===== config.mk =====
export PLATFORM = ihp-sg13g2
export DESIGN_NAME = fx_mult_arbiter
export DESIGN_NICKNAME = d
export VERILOG_FILES = /design/src/rtl/fx_pkg.sv /design/src/rtl/rr_arbiter.sv /design/src/rtl/fx_mult_arbiter.sv
export SDC_FILE = /design/constraint.sdc
export NUM_CORES = 1
export LEC_CHECK = 0
export ABC_AREA = 1
export BUFFER_PORTS_ARGS = -buffer_cell sg13g2_buf_2
export CAP_MARGIN = 20
export CORE_MARGIN = 22
export CORE_UTILIZATION = 60
export CTS_CLUSTER_SIZE = 8
export DETAILED_ROUTE_END_ITERATION = 8
export PLACE_DENSITY = 0.86
export SLEW_MARGIN = 5
export SYNTH_ARGS = -nofsm -noshare
export SYNTH_HDL_FRONTEND = slang
export SYNTH_SLANG_ARGS = --single-unit

===== constraint.sdc =====
create_clock -name i_clk -period 4.45 [get_ports i_clk]
set_clock_uncertainty 0.2 [all_clocks]
set_input_delay 0 -clock i_clk [delete_from_list [all_inputs] [get_ports i_clk]]
set_output_delay 0 -clock i_clk [all_outputs]
set_load 0.05 [all_outputs]

===== src/rtl/fx_pkg.sv =====
`default_nettype none
// ============================================================================
//  Module      : fx_pkg
//  Description : Shared constants for the fixed-point multiply arbiter:
//                requester count, word width, fractional shift, saturation
//                limits and requester id width.
//  Revision    : 1.0  initial release
// ============================================================================
package fx_pkg;

  // Number of requesting effects (fixed at 4 in this revision)
  localparam int N_REQ = 4;

  // Signed sample / coefficient width
  localparam int DW = 16;

  // Fractional bits removed from the full-width product (Q1.15)
  localparam int FRAC = 15;

  // Width of a requester index
  localparam int ID_W = $clog2(N_REQ);

  // Saturation limits of a DW-bit signed result
  localparam logic signed [DW-1:0] SAT_MAX = {1'b0, {(DW-1){1'b1}}};
  localparam logic signed [DW-1:0] SAT_MIN = {1'b1, {(DW-1){1'b0}}};

endpackage
`default_nettype wire


===== src/rtl/rr_arbiter.sv =====
`default_nettype none
// ============================================================================
//  Module      : rr_arbiter
//  Description : Round-robin selector over an eligibility vector. Produces a
//                combinational one-hot grant plus its index; the priority
//                pointer moves to the requester after the winner only when a
//                grant is issued.
//  Revision    : 1.0  initial release
// ============================================================================
module rr_arbiter
  import fx_pkg::*;
#(
  parameter int N_REQ_P = fx_pkg::N_REQ,
  parameter int ID_W_P  = fx_pkg::ID_W
) (
  input  logic                i_clk,
  input  logic                i_rst_n,
  input  logic [N_REQ_P-1:0]  i_eligible,
  output logic [N_REQ_P-1:0]  o_grant,
  output logic [ID_W_P-1:0]   o_grant_id,
  output logic                o_any
);

  // Index of the requester holding highest priority this cycle
  logic [ID_W_P-1:0] ptr_q;
  logic [ID_W_P-1:0] ptr_d;

  // Scan from the pointer upward, wrapping, and take the first eligible one
  always_comb begin
    logic [ID_W_P:0] idx;
    o_grant    = '0;
    o_grant_id = '0;
    o_any      = 1'b0;
    ptr_d      = ptr_q;
    idx        = '0;
    for (int i = 0; i < N_REQ_P; i++) begin
      idx = (ID_W_P+1)'(ptr_q) + (ID_W_P+1)'(i);
      if (idx >= (ID_W_P+1)'(N_REQ_P)) begin
        idx = idx - (ID_W_P+1)'(N_REQ_P);
      end
      if (!o_any && i_eligible[idx[ID_W_P-1:0]]) begin
        o_any                     = 1'b1;
        o_grant[idx[ID_W_P-1:0]]  = 1'b1;
        o_grant_id                = idx[ID_W_P-1:0];
        ptr_d = (idx[ID_W_P-1:0] == ID_W_P'(N_REQ_P-1)) ? '0
                                                        : idx[ID_W_P-1:0] + 1'b1;
      end
    end
  end

  // Priority pointer register; reset gives requester 0 first priority
  always_ff @(posedge i_clk or negedge i_rst_n) begin
    if (!i_rst_n) begin
      ptr_q <= '0;
    end else begin
      ptr_q <= ptr_d;
    end
  end

endmodule
`default_nettype wire


===== src/rtl/fx_mult_arbiter.sv =====
`default_nettype none
// ============================================================================
//  Module      : fx_mult_arbiter
//  Description : Shares one signed Q1.15 multiplier among N_REQ requesters.
//                Round-robin grant captures the winner's operands (stage 1),
//                stage 2 holds the full product, stage 3 shifts and saturates.
//                Fixed latency, one issue per cycle, never stalls.
//  Revision    : 1.0  initial release
// ============================================================================
module fx_mult_arbiter #(
  parameter int N_REQ = fx_pkg::N_REQ,
  parameter int DW    = fx_pkg::DW,
  parameter int FRAC  = fx_pkg::FRAC
) (
  input  logic                   i_clk,
  input  logic                   i_rst_n,
  input  logic [N_REQ-1:0]       i_req,
  input  logic [N_REQ*DW-1:0]    i_a,
  input  logic [N_REQ*DW-1:0]    i_b,
  output logic [N_REQ-1:0]       o_grant,
  output logic                   o_valid,
  output logic [fx_pkg::ID_W-1:0] o_id,
  output logic [DW-1:0]          o_result
);

  import fx_pkg::*;

  localparam int PW = 2 * DW;

  // Saturation bounds sign-extended to product width for direct comparison
  localparam logic signed [PW-1:0] SAT_MAX_X = PW'(SAT_MAX);
  localparam logic signed [PW-1:0] SAT_MIN_X = PW'(SAT_MIN);

  // Grant register (one-hot, doubles as the "just granted" mask)
  logic [N_REQ-1:0]        grant_q, grant_d;

  // Stage 1: captured operands and owner
  logic                    s1_vld_q, s1_vld_d;
  logic signed [DW-1:0]    s1_a_q, s1_a_d;
  logic signed [DW-1:0]    s1_b_q, s1_b_d;
  logic [ID_W-1:0]         s1_id_q, s1_id_d;

  // Stage 2: full-width product
  logic                    s2_vld_q, s2_vld_d;
  logic signed [PW-1:0]    s2_prod_q, s2_prod_d;
  logic [ID_W-1:0]         s2_id_q, s2_id_d;

  // Stage 3: output registers
  logic                    out_vld_q, out_vld_d;
  logic [ID_W-1:0]         out_id_q, out_id_d;
  logic [DW-1:0]           out_res_q, out_res_d;

  // Arbiter interface
  logic [N_REQ-1:0]        eligible;
  logic [N_REQ-1:0]        arb_grant;
  logic [ID_W-1:0]         arb_id;
  logic                    arb_any;

  // Capture mux and shift/saturate intermediates
  logic signed [DW-1:0]    sel_a;
  logic signed [DW-1:0]    sel_b;
  logic signed [PW-1:0]    shifted;
  logic [DW-1:0]           sat_res;

  // A requester granted last edge sits out one arbitration round
  always_comb begin
    eligible = i_req & ~grant_q;
  end

  rr_arbiter #(
    .N_REQ_P (N_REQ),
    .ID_W_P  (ID_W)
  ) u_rr_arbiter (
    .i_clk      (i_clk),
    .i_rst_n    (i_rst_n),
    .i_eligible (eligible),
    .o_grant    (arb_grant),
    .o_grant_id (arb_id),
    .o_any      (arb_any)
  );

  // Select the winning requester's operand pair from the packed buses
  always_comb begin
    sel_a = '0;
    sel_b = '0;
    for (int k = 0; k < N_REQ; k++) begin
      if (arb_grant[k]) begin
        sel_a = i_a[k*DW +: DW];
        sel_b = i_b[k*DW +: DW];
      end
    end
  end

  // Arithmetic shift of the product, clamped to the signed output range
  always_comb begin
    shifted = s2_prod_q >>> FRAC;
    if (shifted > SAT_MAX_X) begin
      sat_res = SAT_MAX;
    end else if (shifted < SAT_MIN_X) begin
      sat_res = SAT_MIN;
    end else begin
      sat_res = shifted[DW-1:0];
    end
  end

  // Next-state for every pipeline stage; data registers hold on bubbles
  always_comb begin
    grant_d   = arb_grant;

    s1_vld_d  = arb_any;
    s1_a_d    = arb_any ? sel_a  : s1_a_q;
    s1_b_d    = arb_any ? sel_b  : s1_b_q;
    s1_id_d   = arb_any ? arb_id : s1_id_q;

    s2_vld_d  = s1_vld_q;
    s2_prod_d = s1_vld_q ? (PW'(s1_a_q) * PW'(s1_b_q)) : s2_prod_q;
    s2_id_d   = s1_vld_q ? s1_id_q : s2_id_q;

    out_vld_d = s2_vld_q;
    out_res_d = s2_vld_q ? sat_res : out_res_q;
    out_id_d  = s2_vld_q ? s2_id_q : out_id_q;
  end

  // Pipeline registers; reset discards everything in flight
  always_ff @(posedge i_clk or negedge i_rst_n) begin
    if (!i_rst_n) begin
      grant_q   <= '0;
      s1_vld_q  <= 1'b0;
      s1_a_q    <= '0;
      s1_b_q    <= '0;
      s1_id_q   <= '0;
      s2_vld_q  <= 1'b0;
      s2_prod_q <= '0;
      s2_id_q   <= '0;
      out_vld_q <= 1'b0;
      out_id_q  <= '0;
      out_res_q <= '0;
    end else begin
      grant_q   <= grant_d;
      s1_vld_q  <= s1_vld_d;
      s1_a_q    <= s1_a_d;
      s1_b_q    <= s1_b_d;
      s1_id_q   <= s1_id_d;
      s2_vld_q  <= s2_vld_d;
      s2_prod_q <= s2_prod_d;
      s2_id_q   <= s2_id_d;
      out_vld_q <= out_vld_d;
      out_id_q  <= out_id_d;
      out_res_q <= out_res_d;
    end
  end

  assign o_grant  = grant_q;
  assign o_valid  = out_vld_q;
  assign o_id     = out_id_q;
  assign o_result = out_res_q;

endmodule
`default_nettype wire


After elaboration in Yosys (flattened, before gate mapping)
Index checks and enable logic that the tools add are counted.
Storage, ports and cells
  bits in registers: 95
  bits of input ports: 134
  word-level logic and storage cells: 108
Operators by class
  add/subtract/negate cells: 11
  multiply operators: 1
  order comparisons: 14
  eq/ne operators: 4
  muxes and demuxes: 50
  bitwise logic cells: 5
  reduce and logical (&&, ||, !) cells: 11
Operator list (number)
  16-bit 2-to-1 mux: 10
  16-bit by 16-bit multiplier with 32-bit output: 1
  2-bit 2-to-1 mux: 16
  17-bit by 16-bit greater-than comparator with 1-bit output, second input constant: 1
  17-bit by 16-bit < comparator with 1-bit output, second input constant: 1
  4-bit 2-to-1 mux: 4
  2-bit by 3-bit < comparator with 1-bit output, second input constant: 4
  1-bit 2-to-1 mux: 12
  4-bit OR: 3
  3-bit >= comparator, second input constant: 3
  2-bit by 1-bit adder with 2-bit output, second input constant: 4
  1-bit binary-select mux with 2-bit select: 4
  1-bit demux with 2-bit select: 4
  2-bit == test, second input constant: 4
  2-bit by 1-bit >= comparator with 1-bit output, second input constant: 4
  2-bit by 1-bit subtractor with 2-bit output, second input constant: 4
  1-bit logical AND: 7
  2-bit by 2-bit adder with 3-bit output, second input constant: 2
  4-bit AND: 1
  4-bit inverter: 1
  4-bit nonzero test: 1
  2-bit by 1-bit adder with 3-bit output, second input constant: 1
  2-bit by 3-bit >= comparator with 1-bit output, second input constant: 1
  1-bit logical NOT: 3

Depth between registers and ports, before layout
Gate-level depths: netlist of the first run.
  word-level depth: 18
  depth in mapped cells: 50

Cells and area by module
From an unflattened synthesis of the first run, not the netlist that was laid out.
Unflattened totals
  cells, all modules: 2514
  area, all modules: 27220.2 µm²
By module, submodules not included
  fx_mult_arbiter: instances 1, cells each 2435, area each 26431.0 µm²
  rr_arbiter: instances 1, cells each 79, area each 789.2 µm²

Worst setup path after synthesis of the first run
OpenSTA, ideal clock, no wires.
  path type: flip-flop to flip-flop
  start point: register s1_a_q[3]
  end point: register s2_prod_q[31]
  library setup time: 119 ps
  arrival: 3097 ps
  data required time: 4131 ps
  path slack: 1034 ps
  cell stages (with the launch flop): 35
  path buffers: 2
  cell sequence: dfrbpq_1 -> buf_16 -> buf_16 -> nor2_2 -> xor2_1 -> nor2_1 -> a21oi_2 -> xnor2_1 -> xor2_1 -> xor2_1 -> xor2_1 -> xnor2_1 -> xor2_1 -> xnor2_1 -> xor2_1 -> xor2_1 -> xnor2_1 -> nand2b_1 -> nand2_1 -> nor2_2 -> nand2_2 -> nand2_2 -> nand2_2 -> nand2_2 -> nand2_2 -> nand2_2 -> nand3_1 -> nand2_2 -> nand3_1 -> nand3_1 -> nand2_2 -> nand2_1 -> nand2_2 -> nand3_1 -> nand2_2
On the way
  word-level cells in the longest chain between the ends: 1
RTL lines
  start: declaration: RTL line fx_mult_arbiter.sv:39  | logic signed [DW-1:0] s1_a_q, s1_a_d;
  start signal: assignment: RTL line fx_mult_arbiter.sv:129  | s1_a_q <= '0;
  start signal: assignment: RTL line fx_mult_arbiter.sv:141  | s1_a_q <= s1_a_d;
  16-bit by 16-bit multiplier with 32-bit output: RTL line fx_mult_arbiter.sv:116  | s2_prod_d = s1_vld_q ? (PW'(s1_a_q) * PW'(s1_b_q)) : s2_prod_q;
  end signal: assignment: RTL line fx_mult_arbiter.sv:145  | s2_prod_q <= s2_prod_d;
  end: declaration: RTL line fx_mult_arbiter.sv:45  | logic signed [PW-1:0] s2_prod_q, s2_prod_d;
Every way passes these cells.
A chain may end at the register's enable or synchronous reset.

Worst setup path after layout of the first run
  start point: register s1_b_q[15]
  end point: register s2_prod_q[31]
On the way
  word-level cells in the longest chain between the ends: 1
RTL lines
  start: declaration: RTL line fx_mult_arbiter.sv:40  | logic signed [DW-1:0] s1_b_q, s1_b_d;
  start signal: assignment: RTL line fx_mult_arbiter.sv:130  | s1_b_q <= '0;
  start signal: assignment: RTL line fx_mult_arbiter.sv:142  | s1_b_q <= s1_b_d;
  16-bit by 16-bit multiplier with 32-bit output: RTL line fx_mult_arbiter.sv:116
Every way passes these cells.

==> run metrics, run 1 <==
synthesized net count around 2700; worst min-delay path class input pin to flip-flop; Synth Flop Type dfrbpq_1; final setup vio count 0; Distinct cells, synth 32; Slew Limit Fails 0; Die H ~260 um; Die X roughly 260 um; CTS H-Tree Depth 4; WP data arrival 4.09 ns; worst skew pair latency about 0.3 ns; Worst-Margin Slew ~0.37 ns; initial antenna violation count 0; Final min period just over 4 ns; FP Rows 56; Post-Syn Area 27200 sq um; crit end category flip-flop; worst-path fanout max 8; root buf cell buf_8; DR iter-0 viols 1219; Slew headroom 0.853; Tap Cells 0; Metal2 WL between 30 and 40 mm; Hold Vio Cnt, Final 0; CTS tree done; fmax between 0.2 and 0.25 GHz; number of buffers created by CTS 17; Post-DP Area roughly 28000 sq um; slowest cell on the critical path dfrbpq_2; total wire length after detailed routing 59.8 mm; Layout fillers 2334; WP data required approximately 4.4 ns; Metal3 wire len 20.3 mm; utilization after layout 0.665; area leader, netlist nand2_1; Placer Congestion between 0.5 and 0.6; startpoint types flip-flop; share of cells above drive strength 1 0.0933; post-synth top area share 0.158; ANT nets after route 0; gr ovfl total 0; core region area 45000 sq um; CTS max path bufs 2; Starting Density 0.604; vias per inst about 6.0; R2R Setup Slk about 0.34 ns; IO Port Bufs roughly 160; CP dominant cell by count nand2_2; WL/cell 21.6 um; status complete, but fails checks; Synth Instances roughly 2500; Final Cycle Share 0.923; warnings from Yosys 1; clock sink count 80; Synth Register Bits 80; pins over their fanout limit 1; via count 16700; CP Class flip-flop to flip-flop; Total GRT Usage 0.118; Residual DRC 0; MaxCap Viol Count 0; first-pass iteration count of the detailed router 7; Boundary Pins 157; HPWL Detailed 47.6 mm; Layout area overhead 9.99%; Avg Cell Area, Syn approximately 11 sq um; failing checks fanout limit; antenna diode count 0; Clk pin slew, worst setup/hold paths approximately 0.03 ns; Metal4 routed WL 6.75 mm; top cells by area, synth nand2_1 (16%), dfrbpq_1 (14%), xnor2_1 (14%); hold_ws just under 0.05 ns; largest net degree at the start of global routing 17; register area share after synthesis 0.144; CP max stage delay approximately 0.23 ns; fin area 29900 sq um; global-route wire length before repair between 90 and 100 mm; # nets final just under 3000; DR top layer Metal5; die area roughly 66000 sq um; vias in the first global route about 15000
what timing repair did:
| item | CTS | global route |
|---|---|---|
| endpoints found under the hold margin | 39 | 0 |
| setup buffers | 0 | 5 |
| endpoints found under the setup margin | 0 | 4 |
| gates resized for setup | 0 | 10 |
| hold buffers | 69 | 0 |
routing by layer:
| metal | vias up | global-route usage |
|---|---|---|
| Metal5 | - | 0 |
| Metal4 | 13 | 0.0182 |
| Metal3 | 915 | 0.145 |
| Metal2 | 7235 | 0.333 |
| Metal1 | 8501 | - |
cell usage in the layout, fill, tap and decap left out:
master and n:
nor2_1 179, buf_2 165, xor2_1 189, buf_1 111, o21ai_1 108, dlygate4sd3_1 69
inv_1 260, nand2b_1 74, nand2_2 52, buf_16 16, a21oi_2 3, inv_2 8
buf_8 1, nor2b_1 65, dfrbpq_2 1, a221oi_1 15, nand4_1 19, nand2b_2 1
inv_8 1, and2_1 63, xnor2_1 256, a21oi_1 174, or2_1 5, a21o_1 47
mux2_1 5, nand3b_1 6, dfrbpq_1 79, nor3_1 15, nand3_1 142, nand2_1 591
nor2b_2 1, nor2_2 10, a22oi_1 44
state kept, by name, indices dropped and copies added (netlist names):
register / count
o_grant: 4
o_id: 2
o_result: 16
o_valid: 1
out_vld_d: 1
s1_a_q: 16
s1_b_q: 16
s1_id_q: 2
s1_vld_q: 1
s2_id_q: 2
s2_prod_q: 17
u_rr_arbiter.ptr_q: 2
critical path, delay by kind of cell, from the launching register on:
kind | cells | cell delay, ns
XOR/XNOR | 12 | 1.98
buffers and inverters | 3 | 0.26
flip-flops | 1 | 0.23
AND/OR/NAND/NOR | 21 | 1.31
through the flow:
| step | TNS, ns | instances | worst slack [ns] |
|---|---|---|---|
| floorplan | 0 | 2531 | 1.03 |
| global placement | 0 | 2684 | 0.437 |
| detailed placement | 0 | 2684 | 0.321 |
| CTS | 0 | 2770 | 0.305 |
| global route | -0.00561 | 2775 | -0.00561 |
| finish | 0 | 2775 | 0.345 |
Yosys cell counts, drive strengths merged (47+ instances only):
cell type and count:
nor2 189, a21oi 177, nand2 643, nand2b 75, nor2b 66, a21o 47
dfrbpq 80, nand3 142, buf 118, xnor2 256, inv 269, and2 63
o21ai 108, xor2 189
cell type report:
| type | count | area, sq um | share of cell area |
|---|---|---|---|
| Clock buffer | 17 | 749 | 0.0251 |
| Inverter | 269 | 1490 | 0.0499 |
| Multi-Input combinational cell | 2064 | 20300 | 0.679 |
| Sequential cell | 80 | 3920 | 0.131 |
| Timing Repair Buffer | 345 | 3430 | 0.115 |
final timing paths:
kind / start / end / cells past startpoint
worst max-delay path: s1_b_q[15]$_DFFE_PN0P_ / s2_prod_q[31]$_DFFE_PN0P_ / 36
worst min-delay path: i_req[2] / s1_id_q[1]$_DFFE_PN0P_ / 6
worst max register to register: s1_b_q[15]$_DFFE_PN0P_ / s2_prod_q[31]$_DFFE_PN0P_ / 36
worst min register to register: o_result[9]$_DFFE_PN0P_ / o_result[9]$_DFFE_PN0P_ / 2
max in group asynchronous: i_rst_n / s2_prod_q[29]$_DFFE_PN0P_ / 5
min in group asynchronous: i_rst_n / s2_prod_q[16]$_DFFE_PN0P_ / 2
cell families (layout without fill, tap and decap cells):
family	after synthesis	count (layout)	share of synthesized area
flip-flops	80	80	0.144
AO/OA/AOI/OAI	391	391	0.143
multiplexers	5	5	0.00334
AND/OR/NAND/NOR	1223	1223	0.363
XOR/XNOR	445	445	0.238
buffers and inverters	387	631	0.109
Power of run 1 is not shown: default switching activity piles up to over one toggle a cycle in this logic, so the estimate is an artifact.
==> inputs of run 2 (changes only) <==
Settings changed: BUFFER_PORTS_ARGS -buffer_cell sg13g2_buf_2 to -buffer_cell sg13g2_buf_4, CTS_BUF_LIST set to sg13g2_buf_16.
==> run 2 against run 1 <==
Compared with the run above: the flow still finishes with violations (fanout limit); global-route usage grew 0.23 points; critical path depth shrank 4; sequential cell count stayed put; sequential share of layout area decreased by 0.43 points; clock-buffer cell count unchanged; first-iteration DRC count grew 1.9%; final cell count increased by 0.68%; register-to-register slack better by 0.03 ns; via count up 0.10%; setup slack improved by 0.033 ns; utilization grew 2.4 points; critical endpoint unchanged.
==> run metrics, run 2 (same netlist as run 1, synthesis figures left out) <==
Metal2 WL 33.9 mm (+3.7%); Final min period 4.07 ns (-0.0326 ns); Total GRT Usage 0.120 (+0.00225); IO Port Bufs 156 (unchanged); Die X 257 um (unchanged); failing checks fanout limit; Metal3 wire len 20.7 mm (+2.1%); post-route setup TNS 0 ns (unchanged); Residual DRC 0 (unchanged); initial antenna violation count 0 (unchanged); HPWL Detailed 47.8 mm (+0.43%); commonest non-fill, non-tap cells in the layout nand2_1 (592), inv_1 (260), xnor2_1 (256); Crit path max-delay family XOR/XNOR gates; hold_ws 0.0898 ns (+0.0401 ns); WP data required 4.35 ns (-0.08 ns); Tap Cells 0 (unchanged); number of buffers created by CTS 17 (unchanged); Clk pin slew, worst setup/hold paths 0.03 ns (about the same); utilization after layout 0.688 (+0.0237); core region area 45000 sq um (unchanged); Die H 257 um (unchanged); MaxCap Viol Count 0 (unchanged); worst skew pair latency 0.22 ns (-0.08 ns); CP dominant cell by count nand2_2; Slew headroom 0.839 (-0.0147); largest net degree at the start of global routing 17 (unchanged); Final Cycle Share 0.915 (-0.00733); vias per inst 5.97 (-0.58%); gr ovfl total 0 (unchanged); pins over their fanout limit 1 (unchanged); via count 16700 (+0.10%); Metal4 routed WL 5.83 mm (-14%); startpoint types flip-flop; worst-path fanout max 7 (-1); antenna diode count 0 (unchanged); ANT nets after route 0 (unchanged); Largest Register s2_prod_q; max reg flops 17 (unchanged); DR iter-0 viols 1242 (+1.9%); CTS max path bufs 2 (unchanged); FP Rows 56 (unchanged); Starting Density 0.604 (unchanged); Worst-Margin Slew 0.405 ns (+0.0368 ns); final setup vio count 0 (unchanged); slowest cell on the critical path dfrbpq_1; root buf cell buf_16; WP data arrival 3.98 ns (-0.11 ns); commonest non-fill, non-tap cell in the layout nand2_1; Hold Vio Cnt, Final 0 (unchanged); first-pass iteration count of the detailed router 5 (-2); vias in the first global route 15400 (+0.032%); R2R Setup Slk 0.38 ns (+0.03 ns); worst min-delay path class flip-flop to flip-flop; Layout area overhead 13.9%; total wire length after detailed routing 60.6 mm (+1.3%); CTS H-Tree Depth 4 (unchanged); Crit path buffers/inverters 1 (-2); status complete, but fails checks; crit end category flip-flop; clock sink count 80 (unchanged); global-route wire length before repair 96.7 mm (+2.0%); WL/cell 21.7 um (+0.58%); share of cells above drive strength 1 0.0974 (+0.00402); Boundary Pins 157 (unchanged); fmax 0.246 GHz (+0.80%); CTS tree done; Slew Limit Fails 0 (unchanged); # nets final 2930 (+0.65%); CP Class flip-flop to flip-flop; CP max stage delay 0.31 ns (+0.08 ns); Placer Congestion 0.523 (-3.2%); die area 66000 sq um (unchanged)
## run 2: cell types whose count changed in the layout (fill, tap and decap cells not counted), sizes merged
cell	before	now
buf	293	312
## run 2: area by class of cell
type	instances	area, sq um
multi-input combinational	2064	20300
fill	2281	14000
sequential	80	3930
timing repair buffer	364	4470
clock buffer	17	771
inverter	269	1490
## run 2: through the flow
step	instance area [sq um]	std cells	worst slack, ns
final	31000	2794	0.377
after global routing	31000	2794	-0.00803
after CTS	30700	2772	0.214
after detailed placement	28800	2686	0.277
after global placement	28800	2686	0.402
after floorplan	27200	2531	1.03
## run 2: final timing paths
kind                       depth (start not counted)                        end                      from
min reg2reg                                        2   o_result[13]$_DFFE_PN0P_  o_result[13]$_DFFE_PN0P_
max reg2reg                                       32  s2_prod_q[31]$_DFFE_PN0P_     s1_a_q[6]$_DFFE_PN0P_
max                                               32  s2_prod_q[31]$_DFFE_PN0P_     s1_a_q[6]$_DFFE_PN0P_
max in group asynchronous                          7      s1_a_q[9]$_DFFE_PN0P_                   i_rst_n
min in group asynchronous                          2    o_result[1]$_DFFE_PN0P_                   i_rst_n
min                                                2   o_result[13]$_DFFE_PN0P_  o_result[13]$_DFFE_PN0P_
## run 2: layer usage
layer / up-vias / track usage / part of all wire
Metal5: - / 0 / 0.0023
Metal4: 23 / 0.0118 / 0.096
Metal3: 847 / 0.147 / 0.34
Metal2: 7270 / 0.347 / 0.56
Metal1: 8541 / - / -
## run 2: timing repair
action / 4_1_cts / 5_1_grt
endpoints found under the hold margin: 41 / 0
endpoints found under the setup margin: 0 / 4
setup buffers: 0 / 22
resized for setup: 0 / 24
hold buffers: 69 / 0
## run 2: worst register-to-register path, delay by kind of cell, from the launching register on
family	cells	stage delay (ns)
flops	1	0.31
simple gates	19	1.38
buf+inv	1	0.19
xor+xnor	12	1.91
Power of run 2 is left out for the same reason.
==> inputs of run 3 (changes only) <==
Clock period 4.45 ns to 4.3 ns, I/O delays scaled along.
==> run 3 against run 2 <==
Compared with the run above: the run still ends with fanout limit unresolved; design area grew 1.1%; routed wire length grew 3.7%; register-to-register slack lost 0.09 ns; utilization grew 0.77 points; global-route usage grew 0.26 points; critical path depth grew 1; final cell count grew 0.68%; fmax grew 1.5%; critical path type unchanged; sequential cell count is the same.
==> run metrics, run 3 (same netlist as run 1, synthesis figures left out) <==
status complete, but fails checks; failing checks fanout limit; total wire length after detailed routing 62.9 mm (+3.7%); hold_ws 0.0877 ns (-0.00209 ns); first-pass iteration count of the detailed router 5 (unchanged); CTS H-Tree Depth 4 (unchanged); IO Port Bufs 156 (unchanged); crit end category flip-flop; crit path capture s2_prod_q[31]$_DFFE_PN0P_; WL/cell 22.3 um (+3.0%); Slew Limit Fails 0 (unchanged); worst setup path startpoint s1_b_q[15]$_DFFE_PN0P_; sequential cell area 3940 sq um (+0.37%); Clk pin slew, worst setup/hold paths 0.02 ns (about the same); CP Class flip-flop to flip-flop; Total GRT Usage 0.123 (+0.00256); root buf cell buf_16; commonest non-fill, non-tap cells in the layout nand2_1 (586), inv_1 (260), xnor2_1 (256); number of buffers created by CTS 17 (unchanged); commonest non-fill, non-tap cell in the layout nand2_1; antenna diode count 0 (unchanged); gr ovfl total 0 (unchanged); Final Cycle Share 0.933 (+0.0179); ANT nets after route 0 (unchanged); grt Metal3 use 0.150 (+0.00342); Die H 257 um (unchanged); die area 66000 sq um (unchanged); Critical R2R Capture s2_prod_q[31]$_DFFE_PN0P_; slowest cell on the critical path dfrbpq_2; Most Crowded Layer GR Metal2; post-route setup TNS 0 ns (unchanged); Layout area overhead 15.2%; FP Rows 56 (unchanged); fmax 0.249 GHz (+1.5%); core region area 45000 sq um (unchanged); Boundary Pins 157 (unchanged); WP data arrival 3.91 ns (-0.07 ns); MaxCap Viol Count 0 (unchanged); worst skew pair latency 0.22 ns (about the same); vias per inst 6.03 (+1.0%); vias in the first global route 15700 (+1.7%); max reg flops 17 (unchanged); Crit path max-delay family XOR/XNOR gates; initial antenna violation count 0 (unchanged); Die X 257 um (unchanged); Residual DRC 0 (unchanged); Final min period 4.01 ns (-0.0603 ns); via count 17000 (+1.7%); CP max stage delay 0.22 ns (-0.09 ns); share of cells above drive strength 1 0.110 (+0.0125); WP data required 4.20 ns (-0.15 ns); Largest Register s2_prod_q; CTS max path bufs 2 (unchanged); startpoint types flip-flop; fin cells 2813 (+0.68%); Metal2 Usage GRT 0.345 (-0.00173); Tap Cells 0 (unchanged); Stages on worst setup path 33 (+3.1%); Starting Density 0.604 (unchanged); Layout fillers 2225 (-2.5%); DR iter-0 viols 1161 (-6.5%); dpl cells 2688 (+0.074%); Crit path buffers/inverters 3 (+2); Worst Reg-to-Reg Cells 33 (+3.1%); worst-path fanout max 8 (+1); Multi-input gate area 20400 sq um (+0.39%); final setup vio count 0 (unchanged); pins over their fanout limit 1 (unchanged); Placer Congestion 0.536 (+2.5%); Worst-Margin Slew 0.408 ns (+0.00302 ns); Metal4 Usage GRT 0.0205 (+0.00872); worst min-delay path class flip-flop to flip-flop; Slew headroom 0.837 (-0.00121); largest net degree at the start of global routing 17 (unchanged); CP dominant cell by count nand2_2; HPWL Detailed 49.2 mm (+2.9%); clock sink count 80 (unchanged); R2R Setup Slk 0.29 ns (-0.09 ns); worst r2r src s1_b_q[15]$_DFFE_PN0P_; Hold Vio Cnt, Final 0 (unchanged); global-route wire length before repair 98.5 mm (+1.8%); # nets final 2949 (+0.65%); CTS tree done
[run 3: cell count changes in the layout (fill, tap and decap cells not counted), sizes merged]
| cell | previous run | this run |
|---|---|---|
| buf | 312 | 330 |
| dlygate4sd3 | 69 | 70 |
[run 3: worst min-delay path by stage]
| stage | start | to | slack [ns] | cells past startpoint |
|---|---|---|---|---|
| final | out_vld_d$_DFF_PN0_ | o_valid$_DFF_PN0_ | 0.09 | 0 |
| after global routing | out_vld_d$_DFF_PN0_ | o_valid$_DFF_PN0_ | 0.11 | 0 |
| after detailed placement | i_rst_n | o_result[0]$_DFFE_PN0P_ | -0.005 | 1 |
| after global placement | i_rst_n | o_result[0]$_DFFE_PN0P_ | -0.004 | 1 |
| after CTS | i_req[3] | s1_id_q[1]$_DFFE_PN0P_ | 0.06 | 7 |
| after floorplan | i_rst_n | o_grant[0]$_DFF_PN0_ | -0.10 | 0 |
[run 3: repair_timing]
item / 4_1_cts / 5_1_grt
gates resized for setup: 0 / 70
hold endpoints to repair: 41 / 0
endpoints found under the setup margin: 0 / 7
setup buffers: 0 / 38
hold buffers: 70 / 0
[run 3: final cells by class]
type | instances | area share
Inverter | 269 | 0.0476
Clock buffer | 17 | 0.0246
Timing Repair Buffer | 383 | 0.151
Sequential cell | 80 | 0.126
Multi-Input combinational cell | 2064 | 0.651
[run 3: worst reg2reg max path: cells and delay by family (launching register included)]
| family | cells | stage delay, ns |
|---|---|---|
| buffers and inverters | 3 | 0.26 |
| XOR/XNOR | 11 | 1.74 |
| flip-flops | 1 | 0.22 |
| AO/OA/AOI/OAI | 1 | 0.12 |
| AND/OR/NAND/NOR | 18 | 1.38 |
[run 3: layer usage]
| layer | vias up | routed length (um) |
|---|---|---|
| Metal5 | - | 90 |
| Metal4 | 15 | 7410 |
| Metal3 | 991 | 20900 |
| Metal2 | 7380 | 34400 |
| Metal1 | 8580 | - |
[run 3: per-stage QoR]
step	instance area [sq um]	setup WS (ns)	util
floorplan	27200	0.884	-
global placement	28900	0.384	0.642
detailed placement	28900	0.195	0.642
CTS	30800	0.172	0.684
global route	31300	-0.0562	0.696
finish	31300	0.288	0.696
Power of run 3 is left out for the same reason.
